[src/rtl/fetch_ctrl_pkg.sv]
// rtl/fetch_ctrl_pkg.sv - shared state encoding and branch-op constants for fetch control
package fetch_ctrl_pkg;

  typedef enum logic [2:0] {
    S_IDLE,
    S_FETCH,
    S_DECODE,
    S_EXEC,
    S_HALT,
    S_FAULT
  } state_t;

  localparam logic [2:0] BR_SEQ    = 3'b000;
  localparam logic [2:0] BR_COND   = 3'b001;
  localparam logic [2:0] BR_UNCOND = 3'b010;
  localparam logic [2:0] BR_TARGET = 3'b011;

  // Reserved encodings (1xx) degrade to sequential flow.
  function automatic logic [2:0] br_issue(input logic [2:0] op);
    return op[2] ? BR_SEQ : op;
  endfunction

endpackage

[src/rtl/fetch_wdog.sv]
// rtl/fetch_wdog.sv - fetch wait counter, expires after WAIT_MAX-1 unacknowledged cycles
module fetch_wdog #(
  parameter int WAIT_MAX = 8
) (
  input  logic clk,
  input  logic reset,
  input  logic i_clear,
  input  logic i_count,
  output logic o_expire
);

  localparam int W = (WAIT_MAX > 1) ? $clog2(WAIT_MAX) : 1;

  logic [W-1:0] r_cnt;

  always_ff @(posedge clk or negedge reset) begin
    if (!reset) begin
      r_cnt <= '0;
    end else if (i_clear) begin
      r_cnt <= '0;
    end else if (i_count && !o_expire) begin
      r_cnt <= r_cnt + 1'b1;
    end
  end

  assign o_expire = (r_cnt == W'(WAIT_MAX - 1));

endmodule

[src/rtl/fetch_ctrl.sv]
// rtl/fetch_ctrl.sv - instruction fetch/decode/execute sequencer with fetch timeout
module fetch_ctrl
  import fetch_ctrl_pkg::*;
#(
  parameter int CNT_W    = 16,
  parameter int WAIT_MAX = 8
) (
  input  logic             clk,
  input  logic             reset,
  input  logic             start,
  input  logic             imem_ack,
  input  logic [2:0]       br_op,
  input  logic             cond,
  input  logic             halt_op,
  output logic             imem_req,
  output logic             ir_load,
  output logic             pc_en,
  output logic [2:0]       branch,
  output logic             jcnd,
  output logic             done,
  output logic             fault,
  output logic [CNT_W-1:0] insn_cnt
);

  state_t           r_state;
  logic [2:0]       r_br_op;
  logic             r_cond;
  logic [CNT_W-1:0] r_insn_cnt;

  logic w_clear;
  logic w_count;
  logic w_expire;

  // Counter sits at zero outside FETCH, so every FETCH entry starts fresh.
  assign w_clear = (r_state != S_FETCH);
  assign w_count = (r_state == S_FETCH) && !imem_ack;

  fetch_wdog #(
    .WAIT_MAX(WAIT_MAX)
  ) u_wdog (
    .clk     (clk),
    .reset   (reset),
    .i_clear (w_clear),
    .i_count (w_count),
    .o_expire(w_expire)
  );

  always_ff @(posedge clk or negedge reset) begin
    if (!reset) begin
      r_state    <= S_IDLE;
      r_br_op    <= BR_SEQ;
      r_cond     <= 1'b0;
      r_insn_cnt <= '0;
    end else begin
      case (r_state)
        S_IDLE: begin
          if (start) begin
            r_state    <= S_FETCH;
            r_insn_cnt <= '0;
          end
        end
        S_FETCH: begin
          // An ack arriving on the expiry cycle still wins over the timeout.
          if (imem_ack) begin
            r_state <= S_DECODE;
          end else if (w_expire) begin
            r_state <= S_FAULT;
          end
        end
        S_DECODE: begin
          r_br_op <= br_op;
          r_cond  <= cond;
          r_state <= halt_op ? S_HALT : S_EXEC;
        end
        S_EXEC: begin
          if (r_insn_cnt != '1) begin
            r_insn_cnt <= r_insn_cnt + 1'b1;
          end
          r_state <= S_FETCH;
        end
        default: begin
          r_state <= r_state;
        end
      endcase
    end
  end

  assign imem_req = (r_state == S_FETCH);
  assign ir_load  = (r_state == S_FETCH) && imem_ack;
  assign pc_en    = (r_state == S_EXEC);
  assign branch   = (r_state == S_EXEC) ? br_issue(r_br_op) : BR_SEQ;
  assign jcnd     = (r_state == S_EXEC) && (r_br_op == BR_COND) && r_cond;
  assign done     = (r_state == S_HALT);
  assign fault    = (r_state == S_FAULT);
  assign insn_cnt = r_insn_cnt;

endmodule

[config.mk]
export PLATFORM = asap7
export DESIGN_NAME = fetch_ctrl
export DESIGN_NICKNAME = d
export VERILOG_FILES = /design/src/rtl/fetch_ctrl_pkg.sv /design/src/rtl/fetch_wdog.sv /design/src/rtl/fetch_ctrl.sv
export SDC_FILE = /design/constraint.sdc
export NUM_CORES = 1
export LEC_CHECK = 0
export ABC_AREA = 0
export ABC_CLOCK_PERIOD_IN_PS = 693
export BUFFER_PORTS_ARGS = -buffer_cell BUFx2_ASAP7_75t_R
export CAP_MARGIN = 20
export CORE_ASPECT_RATIO = 0.7
export CORE_MARGIN = 2
export CORE_UTILIZATION = 60
export CORNER = WC
export DETAILED_ROUTE_END_ITERATION = 7
export GPL_ROUTABILITY_DRIVEN = 0
export PLACE_DENSITY = 0.83
export SYNTH_ARGS = -nofsm -noshare
export SYNTH_HDL_FRONTEND = slang
export SYNTH_SLANG_ARGS = --single-unit
[constraint.sdc]
# times in ps, capacitances in fF
create_clock -name clk -period 693 [get_ports clk]
set_input_delay 34.65 -clock clk [delete_from_list [all_inputs] [get_ports clk]]
set_output_delay 34.65 -clock clk [all_outputs]
set_load 2 [all_outputs]
==> results of run 1 <==
[stage by stage]
step / cell area (µm²) / setup slack, ps / hold slack, ps / total power [mW] / instances
after global routing: 27.4 / 48.7 / 3.02 / 0.0437 / 271
after floorplan: 23.9 / 203 / 6.40 / 0.0260 / 199
after global placement: 26.2 / 156 / 65.3 / 0.0275 / 254
final: 27.4 / 79.8 / 6.03 / 0.0426 / 271
after detailed placement: 26.2 / 142 / 66.6 / 0.0276 / 254
after CTS: 27.4 / 81.4 / 5.60 / 0.0424 / 271
[layer usage]
| metal | global-route usage (%) | part of all wire (%) |
|---|---|---|
| M7 | 0 | 0 |
| M6 | 0 | 0 |
| M5 | 1.13 | 2.7 |
| M4 | 3.12 | 15 |
| M3 | 10.8 | 46 |
| M2 | 13.3 | 36 |
[synthesized netlist by cell type]
library cell,count
AOI21x1,7
AND3x1,13
TIEHIx1,1
NOR3x1,1
BUFx6f,2
OAI21x1,15
NAND2x1,3
OA21x2,7
DFFASRHQNx1,26
BUFx3,1
AO221x1,2
NOR2x1,8
BUFx2,10
TIELOx1,1
AND2x2,2
AND4x1,3
OR3x1,13
OA211x2,4
OR4x1,5
INVx1,29
OR5x1,1
OR2x2,6
AO21x1,12
AOI211x1,2
[kinds of logic (layout without fill, tap and decap cells)]
kind of cell,after synthesis,in the layout,synth area share (%)
AOI/OAI and AO/OA,49,49,23.9
buffers and inverters,42,78,10.4
and+or+nand+nor,55,55,22.1
other,2,27,0.384
DFF,26,26,43.3
[sequential cells by signal, summed over array words and instances, names as in the netlist]
signal        cells
insn_cnt         16
r_state           3
r_br_op           3
r_cond            1
u_wdog.r_cnt      3
[worst max-delay path, cell delays in order (launching register included)]
cell	delay (ps)
DFFASRHQNx1	161
INVx1	56
OR3x1	73
INVx1	77
AND3x1	59
AND3x1	39
BUFx2	33
[worst paths after layout]
kind / from / endpoint / cells after the start
max: r_state[2] / jcnd / 6
min: halt_op / r_state[2] / 4
max reg2reg: insn_cnt[2] / insn_cnt[7] / 5
min reg2reg: insn_cnt[4] / insn_cnt[4] / 1
max in group asynchronous: reset / insn_cnt[7] / 3
min in group asynchronous: reset / insn_cnt[13] / 3
[cell type report]
cell class              instances  share of cell area, %
multi-input cells             104                   38.2
flip-flops and latches         26                   36.0
repair buffers                 45                   12.0
inverters                      29                   4.63
tie cells                      27                   4.31
well taps                      36                   3.83
clock buffers                   3                  0.798
clock inverters                 1                  0.266
[power by group through the flow]
stage	Sequential, mW	Combinational, mW	Clock [mW]
2_1_floorplan	0.0242	0.00181	0
3_3_place_gp	0.0242	0.00329	0
3_5_place_dp	0.0242	0.00335	0
4_1_cts	0.0234	0.00429	0.0147
5_1_grt	0.0235	0.00472	0.0155
6_report	0.0234	0.00439	0.0147
==> results.py, run 1 <==
metrics = {
    "status": {
        "status": "finished, final reports clean",
    },
    "finish": {
        "fillers": 208,
        "layout_common_cells": "BUFx2, INVx1, DFFASRHQNx1, TIEHIx1, OAI21x1",
        "final_common_cell": "BUFx2",
        "drive_gt1_share_pct": 28.9,
        "num-nets-final": 245,
        "postLayoutCoreUtil_pct": 77.3,
        "area_growth_pct": 20.2,
        "multiInputGateArea_um2": 10.5,
        "num_antenna_cells": 0,
        "regArea_um2": 9.86,
    },
    "setup_path": {
        "path_max_fanout": 11,
        "worstSetupPathType": "reg -> out",
        "cp.required_ps": 658,
        "critPathLaunchType": "register",
        "crit_path_end_kind": "output port",
        "r2r_setup_slack_ps": 127,
        "cp.arrival_ps": 579,
    },
    "cts": {
        "cts_buffers": 3,
        "cts_max_level": 1,
        "cts_buffer_depth": 2,
        "cts_root_buffer": "BUFx2",
        "path_clk_slew_ps": 71,
        "hold_buffers": 13,
        "ctsResizeCount": 0,
        "postCtsSetupBuffers": 0,
        "cts_tree": "done",
        "cts.sinks": 26,
        "worstSkewPairLatency_ps": 78,
    },
    "floorplanning": {
        "core_area_um2": 35.4,
        "top_level_ports": 34,
        "die_area_um2": 104,
        "start_util_pct": 64.3,
        "num_rows": 18,
        "die_y_um": 9.16,
        "die_w_um": 11.4,
    },
    "synthesis": {
        "netlist-cell-type-count": 24,
        "synth_top_area_share_pct": 43.3,
        "yosys_warnings": 1,
        "syn_area_um2": 22.8,
        "synth-seq-cells": 26,
        "ys_seq_area_share_pct": 43.3,
        "synth_top_area_cell": "DFFASRHQNx1",
        "syn_area_per_cell_um2": 0.131,
        "postSynthCellCount": 174,
        "synthTopCellsByArea": "DFFASRHQNx1, OAI21x1, INVx1",
    },
    "job": {
        "maxCapViolations": 0,
    },
    "detailed_routing": {
        "m2_length_um": 171,
        "detail_route.wl_per_cell_um": 1.77,
        "vias": 1789,
        "ant_nets": 0,
        "drt_iter0_markers": 73,
        "drc": 0,
        "wl_m4_um": 72,
        "m3WireLength_um": 222,
        "wl_um": 479,
        "via_per_inst": 6.60,
        "drt_first_pass_iters": 3,
    },
    "pwr": {
        "power.leakage_nw": 299,
        "pwr-share-seq_pct": 55.1,
        "internal-power_mw": 0.0288,
        "p_switching_mw": 0.0134,
        "powerDensity_nw_per_um2": 1550,
        "p_comb_share_pct": 10.3,
        "sw_frac_of_total_pct": 31.6,
        "clkPwrFrac_pct": 34.6,
        "peakVddDrop_mv": 0.603,
    },
    "sta": {
        "slew_headroom_pct": 39.6,
        "fin_crit_sh_pct": 88.5,
        "tightestPinTransition_ps": 193,
        "period_needed_ps": 613,
        "setup_viol_count_final": 0,
        "timing.fmax_ghz": 1.63,
        "report.final.slew_viol_count": 0,
        "setup_tns_ps": 0,
        "hold_violations": 0,
        "rsz0062_at_grt": "false",
        "fin_skew_ps": 9.82,
    },
    "global_routing": {
        "grt_pass1_vias": 1672,
        "grt_first_pass_wirelength_um": 796,
        "grt_start_max_net_pins": 27,
        "grt.total_usage_pct": 5.79,
        "overflow": 0,
    },
    "place": {
        "portBuffers": 32,
        "dp_hpwl_um": 372,
    },
    "worst_hold_path": {
        "min-delay-path-class": "in -> reg",
    },
}
(Power assumes the default switching activity.)
==> inputs of run 2 (changes only) <==
- CTS_BUF_LIST: not set -> BUFx4_ASAP7_75t_R BUFx8_ASAP7_75t_R BUFx16f_ASAP7_75t_R
==> run 2 against run 1 <==
The run now ends with negative hold slack unresolved. Worst hold slack worse by 7.2 ps. Clock power is 18% higher. Non-clock buffer count shrank 5. Setup slack gained 4.2 ps. Die area stayed put. Utilization decreased by 0.78 points. Highest routed layer unchanged.
==> results.py, run 2 (synthesized netlist as in run 1, its figures left out) <==
metrics = {
    "status": {
        "status": "finished, violations left",
        "violations": "negative hold slack",
    },
    "sta": {
        "period_needed_ps": 609,
        "tightestPinTransition_ps": 198,
        "fin_skew_ps": 5.51,
        "setup_viol_count_final": 0,
        "whs_ps": -1.19,
        "fin_crit_sh_pct": 87.9,
        "report.final.slew_viol_count": 0,
        "rsz0062_at_grt": "false",
        "setup_tns_ps": 0,
        "slew_headroom_pct": 38.1,
        "timing.fmax_ghz": 1.64,
        "hold_violations": 13,
    },
    "setup_path": {
        "cp.arrival_ps": 574,
        "r2r_setup_slack_ps": 130,
        "crit_path_end_kind": "output port",
        "reg2reg_from": "insn_cnt[2]",
        "critPathLaunchType": "register",
        "cp.required_ps": 658,
        "worstSetupPathType": "reg -> out",
        "path_max_fanout": 11,
        "ff2ff_path_depth": 5,
        "reg2reg_to": "insn_cnt[7]",
    },
    "cts": {
        "path_clk_slew_ps": 42,
        "cts_buffer_depth": 2,
        "cts_buffers": 3,
        "cts.sinks": 26,
        "cts_root_buffer": "BUFx4",
        "worstSkewPairLatency_ps": 79,
        "cts_tree": "done",
        "postCtsSetupBuffers": 0,
        "cts_max_level": 1,
        "ctsResizeCount": 0,
        "hold_buffers": 8,
    },
    "pwr": {
        "internal-power_mw": 0.0312,
        "clkPwrFrac_pct": 38.7,
        "p_comb_share_pct": 8.9,
        "peakVddDrop_mv": 0.836,
        "powerDensity_nw_per_um2": 1650,
        "p_switching_mw": 0.0133,
        "p_total_mw": 0.0448,
        "pwr-share-seq_pct": 52.4,
        "power.leakage_nw": 296,
        "sw_frac_of_total_pct": 29.7,
    },
    "global_routing": {
        "overflow": 0,
        "grt_pass1_vias": 1647,
        "grt_first_pass_wirelength_um": 778,
        "grt.total_usage_pct": 5.65,
        "grt_start_max_net_pins": 27,
    },
    "floorplanning": {
        "die_area_um2": 104,
        "num_rows": 18,
        "die_w_um": 11.4,
        "die_y_um": 9.16,
        "top_level_ports": 34,
        "start_util_pct": 64.3,
        "core_area_um2": 35.4,
    },
    "finish": {
        "drive_gt1_share_pct": 27.4,
        "layout_common_cells": "BUFx2, INVx1, DFFASRHQNx1, TIEHIx1, OAI21x1",
        "final_common_cell": "BUFx2",
        "num-nets-final": 240,
        "largest_reg_flops": 16,
        "area_growth_pct": 19.0,
        "num_antenna_cells": 0,
    },
    "job": {
        "maxCapViolations": 0,
    },
    "place": {
        "portBuffers": 32,
        "dp_hpwl_um": 372,
    },
    "detailed_routing": {
        "wl_um": 477,
        "vias": 1802,
        "drt_iter0_markers": 53,
        "drc": 0,
        "via_per_inst": 6.77,
        "detail_route.wl_per_cell_um": 1.79,
        "ant_nets": 0,
        "drt_first_pass_iters": 2,
    },
    "worst_hold_path": {
        "min-delay-path-class": "in -> async",
    },
}
[run 2: metal layers]
| metal | track usage [%] | routed length [µm] | part of all wire [%] |
|---|---|---|---|
| M7 | 0 | 0 | 0 |
| M6 | 0 | 0 | 0 |
| M5 | 1.24 | 13 | 2.7 |
| M4 | 3.12 | 72 | 15 |
| M3 | 10.3 | 221 | 46 |
| M2 | 13.1 | 169 | 35 |
[run 2: per-stage QoR]
step | std cells | setup slack, ps | util [%] | cell area, µm² | hold WS, ps
floorplan | 199 | 203 | - | 23.9 | 6.40
detailed placement | 254 | 142 | 73.8 | 26.2 | 66.6
global route | 266 | 58.9 | 76.5 | 27.1 | 1.59
CTS | 266 | 88.0 | 76.5 | 27.1 | 0.617
global placement | 254 | 156 | 73.8 | 26.2 | 65.3
finish | 266 | 84.1 | 76.5 | 27.1 | -1.19
[run 2: area by class of cell]
| cell class | instances | area, µm² |
|---|---|---|
| clock buffers | 3 | 0.306 |
| clock inverters | 1 | 0.0729 |
| fillers | 207 | 8.31 |
| inverters | 29 | 1.27 |
| multi-input cells | 104 | 10.5 |
| flip-flops and latches | 26 | 9.86 |
| well taps | 36 | 1.05 |
| tie cells | 27 | 1.18 |
| repair buffers | 40 | 2.92 |
[run 2: power groups by stage]
stage | Sequential [mW] | Clock, mW | Combinational [mW]
floorplan | 0.0242 | 0 | 0.00181
global placement | 0.0242 | 0 | 0.00329
detailed placement | 0.0242 | 0 | 0.00335
CTS | 0.0235 | 0.0173 | 0.00393
global route | 0.0235 | 0.0183 | 0.00431
finish | 0.0235 | 0.0173 | 0.00399
[run 2: worst max-delay path by stage]
stage / startpoint / end / slack [ps]
global route: r_state[2] / jcnd / 59
detailed placement: insn_cnt[2] / insn_cnt[1] / 142
floorplan: insn_cnt[2] / insn_cnt[9] / 203
global placement: insn_cnt[2] / insn_cnt[1] / 156
CTS: r_state[2] / jcnd / 88
finish: r_state[2] / jcnd / 84
[run 2: critical path, cell delays in order, from the launching register on]
cell and delay [ps]:
DFFASRHQNx1 153, INVx1 56, OR3x1 74, INVx1 80, AND3x1 59, AND3x1 39
BUFx2 33
==> inputs of run 3 (changes only) <==
- ABC_AREA: 0 -> 1
- CORE_UTILIZATION: 60 -> 61
==> run 3 against run 2 <==
The flow now finishes without violations. Die area is 9.9% higher. Count of clock-buffer cells in the layout unchanged. Utilization shrank 2.2 points. Critical path depth unchanged. Clock skew shrank 0.81 ps. Synthesized cell count is 21% higher. Routed wire length down 4.6%. First-iteration DRC count shrank 42%. Flip-flop and latch count unchanged.
==> results.py, run 3 <==
metrics = {
    "status": {
        "status": "finished, final reports clean",
    },
    "setup_path": {
        "cp.arrival_ps": 541,
        "critPathLaunchType": "register",
        "cp.required_ps": 658,
        "worstSetupPathType": "reg -> out",
        "path_max_fanout": 11,
        "crit_path_end_kind": "output port",
    },
    "finish": {
        "num-nets-final": 282,
        "postLayoutCoreUtil_pct": 74.3,
        "layout_common_cells": "BUFx2, NAND2x1, INVx1",
        "fillers": 259,
        "final_common_cell": "BUFx2",
        "num_antenna_cells": 0,
        "layout.cells.non_filler": 311,
        "area_growth_pct": 17.2,
        "drive_gt1_share_pct": 31.4,
        "largest_reg_flops": 16,
    },
    "synthesis": {
        "syn_area_um2": 27.0,
        "yosys_most_used_dff": "DFFASRHQNx1",
        "postSynthCellCount": 211,
        "ys_async_sr_fraction_pct": 100,
        "syn_area_per_cell_um2": 0.128,
        "yosys_warnings": 1,
        "synth_top_area_share_pct": 36.5,
        "ys_seq_area_share_pct": 36.5,
        "netlist-cell-type-count": 26,
        "synthTopCellsByArea": "DFFASRHQNx1, NAND2x1, OAI21x1",
        "post-synth-top-count-cell": "NAND2x1",
        "netlist_top_cells_count": "NAND2x1, INVx1, DFFASRHQNx1",
        "synth-seq-cells": 26,
        "synth_top_area_cell": "DFFASRHQNx1",
    },
    "cts": {
        "worstSkewPairLatency_ps": 77,
        "cts_tree": "done",
        "ctsResizeCount": 0,
        "cts_buffer_depth": 2,
        "path_clk_slew_ps": 38,
        "cts_buffers": 3,
        "cts_root_buffer": "BUFx4",
        "cts.sinks": 26,
        "cts_max_level": 1,
    },
    "global_routing": {
        "grt-busiest-layer": "M2",
        "overflow": 0,
        "grtUsagem3_pct": 9.01,
        "grt_util_m2_pct": 12.0,
        "grt_first_pass_wirelength_um": 744,
        "grt_pass1_vias": 1604,
        "grt.total_usage_pct": 5.06,
        "grt_start_max_net_pins": 27,
        "gr-usage-m4_pct": 2.87,
    },
    "floorplanning": {
        "die_area_um2": 114,
        "die_w_um": 12.0,
        "die_y_um": 9.57,
        "start_util_pct": 63.5,
        "num_rows": 20,
        "top_level_ports": 34,
        "core_area_um2": 42.6,
    },
    "sta": {
        "fin_crit_sh_pct": 83.1,
        "slew_headroom_pct": 46.8,
        "hold_violations": 0,
        "setup_viol_count_final": 0,
        "tightestPinTransition_ps": 170,
        "rsz0062_at_grt": "false",
        "setup_tns_ps": 0,
        "period_needed_ps": 576,
        "timing.fmax_ghz": 1.74,
        "fin_skew_ps": 4.70,
        "report.final.slew_viol_count": 0,
    },
    "place": {
        "dp_cells": 302,
        "dp_hpwl_um": 377,
        "portBuffers": 32,
    },
    "pwr": {
        "power.leakage_nw": 342,
        "peakVddDrop_mv": 2.38,
        "powerDensity_nw_per_um2": 5480,
    },
    "detailed_routing": {
        "drt_iter0_markers": 31,
        "ant_nets": 0,
        "vias": 1784,
        "via_per_inst": 5.74,
        "detail_route.wl_per_cell_um": 1.46,
        "drc": 0,
        "drt_first_pass_iters": 2,
        "wl_um": 455,
    },
    "job": {
        "maxCapViolations": 0,
    },
    "worst_hold_path": {
        "min-delay-path-class": "in -> async",
    },
}
## run 3: changes by cell type after synthesis, sizes merged, moves of 9 or more
cell   change
AND2       +9
NAND2     +38
NOR2      +19
OR3       -12
## run 3: area by class of cell
| type | instances | area [µm²] | share of cell area (%) |
|---|---|---|---|
| Tie cell | 27 | 1.18 | 3.73 |
| Inverter | 35 | 1.59 | 5.02 |
| Multi-Input combinational cell | 140 | 14.6 | 46.2 |
| Sequential cell | 26 | 9.86 | 31.1 |
| Tap cell | 40 | 1.17 | 3.68 |
| Timing Repair Buffer | 40 | 2.92 | 9.21 |
| Clock buffer | 3 | 0.306 | 0.967 |
## run 3: cell families after synthesis
| group | count (synthesis) | share of synthesized area, % |
|---|---|---|
| XOR/XNOR | 5 | 2.97 |
| AND/OR/NAND/NOR | 92 | 33.7 |
| buffers and inverters | 43 | 9.01 |
| flip-flops | 26 | 36.5 |
| AO/OA/AOI/OAI | 43 | 17.5 |
| other | 2 | 0.324 |
## run 3: layer usage
| layer | wire length, µm | part of all wire [%] | vias to the layer above |
|---|---|---|---|
| M7 | 0 | 0 | - |
| M6 | 0 | 0 | 0 |
| M5 | 16 | 3.5 | 0 |
| M4 | 54 | 12 | 15 |
| M3 | 195 | 43 | 78 |
| M2 | 188 | 41 | 952 |
| M1 | - | - | 739 |
## run 3: metrics by stage
step / cell area, µm² / total power [mW] / setup WS [ps] / hold WS [ps]
6_report: 31.7 / 0.173 / 117 / 2.36
5_1_grt: 31.7 / 0.181 / 94.0 / 6.22
4_1_cts: 31.7 / 0.175 / 114 / 4.67
3_5_place_dp: 30.9 / 0.159 / 206 / 73.4
3_3_place_gp: 30.9 / 0.158 / 210 / 73.1
2_1_floorplan: 28.1 / 0.142 / 310 / 6.40
## run 3: critical path, stage by stage, from the launching register on
cell,delay (ps)
DFFASRHQNx1,120
INVx1,36
AND3x1,88
BUFx2,88
AND3x1,60
AND3x1,38
BUFx2,32
## run 3: path summary, 6_finish.rpt
path	startpoint	end	slack (ps)	depth (start not counted)
min in group clk	br_op[0]	r_br_op[0]	13	3
hold / removal	reset	u_wdog.r_cnt[2]	2	2
setup / recovery	r_state[1]	jcnd	117	6
hold reg to reg	u_wdog.r_cnt[1]	u_wdog.r_cnt[1]	89	1
max in group asynchronous	reset	insn_cnt[9]	650	2
setup reg to reg	insn_cnt[5]	insn_cnt[11]	209	8
## run 3: report_power, final
part,total [mW],switching [mW],internal [mW]
clock,0.0155,0.00935,0.00617
sequential,0.0720,0.0215,0.0504
combinational,0.0858,0.0464,0.0391
## run 3: timing repair
item,CTS,global route
endpoints found under the setup margin,0,0
hold buffers,6,0
setup buffers,0,0
endpoints found under the hold margin,31,0
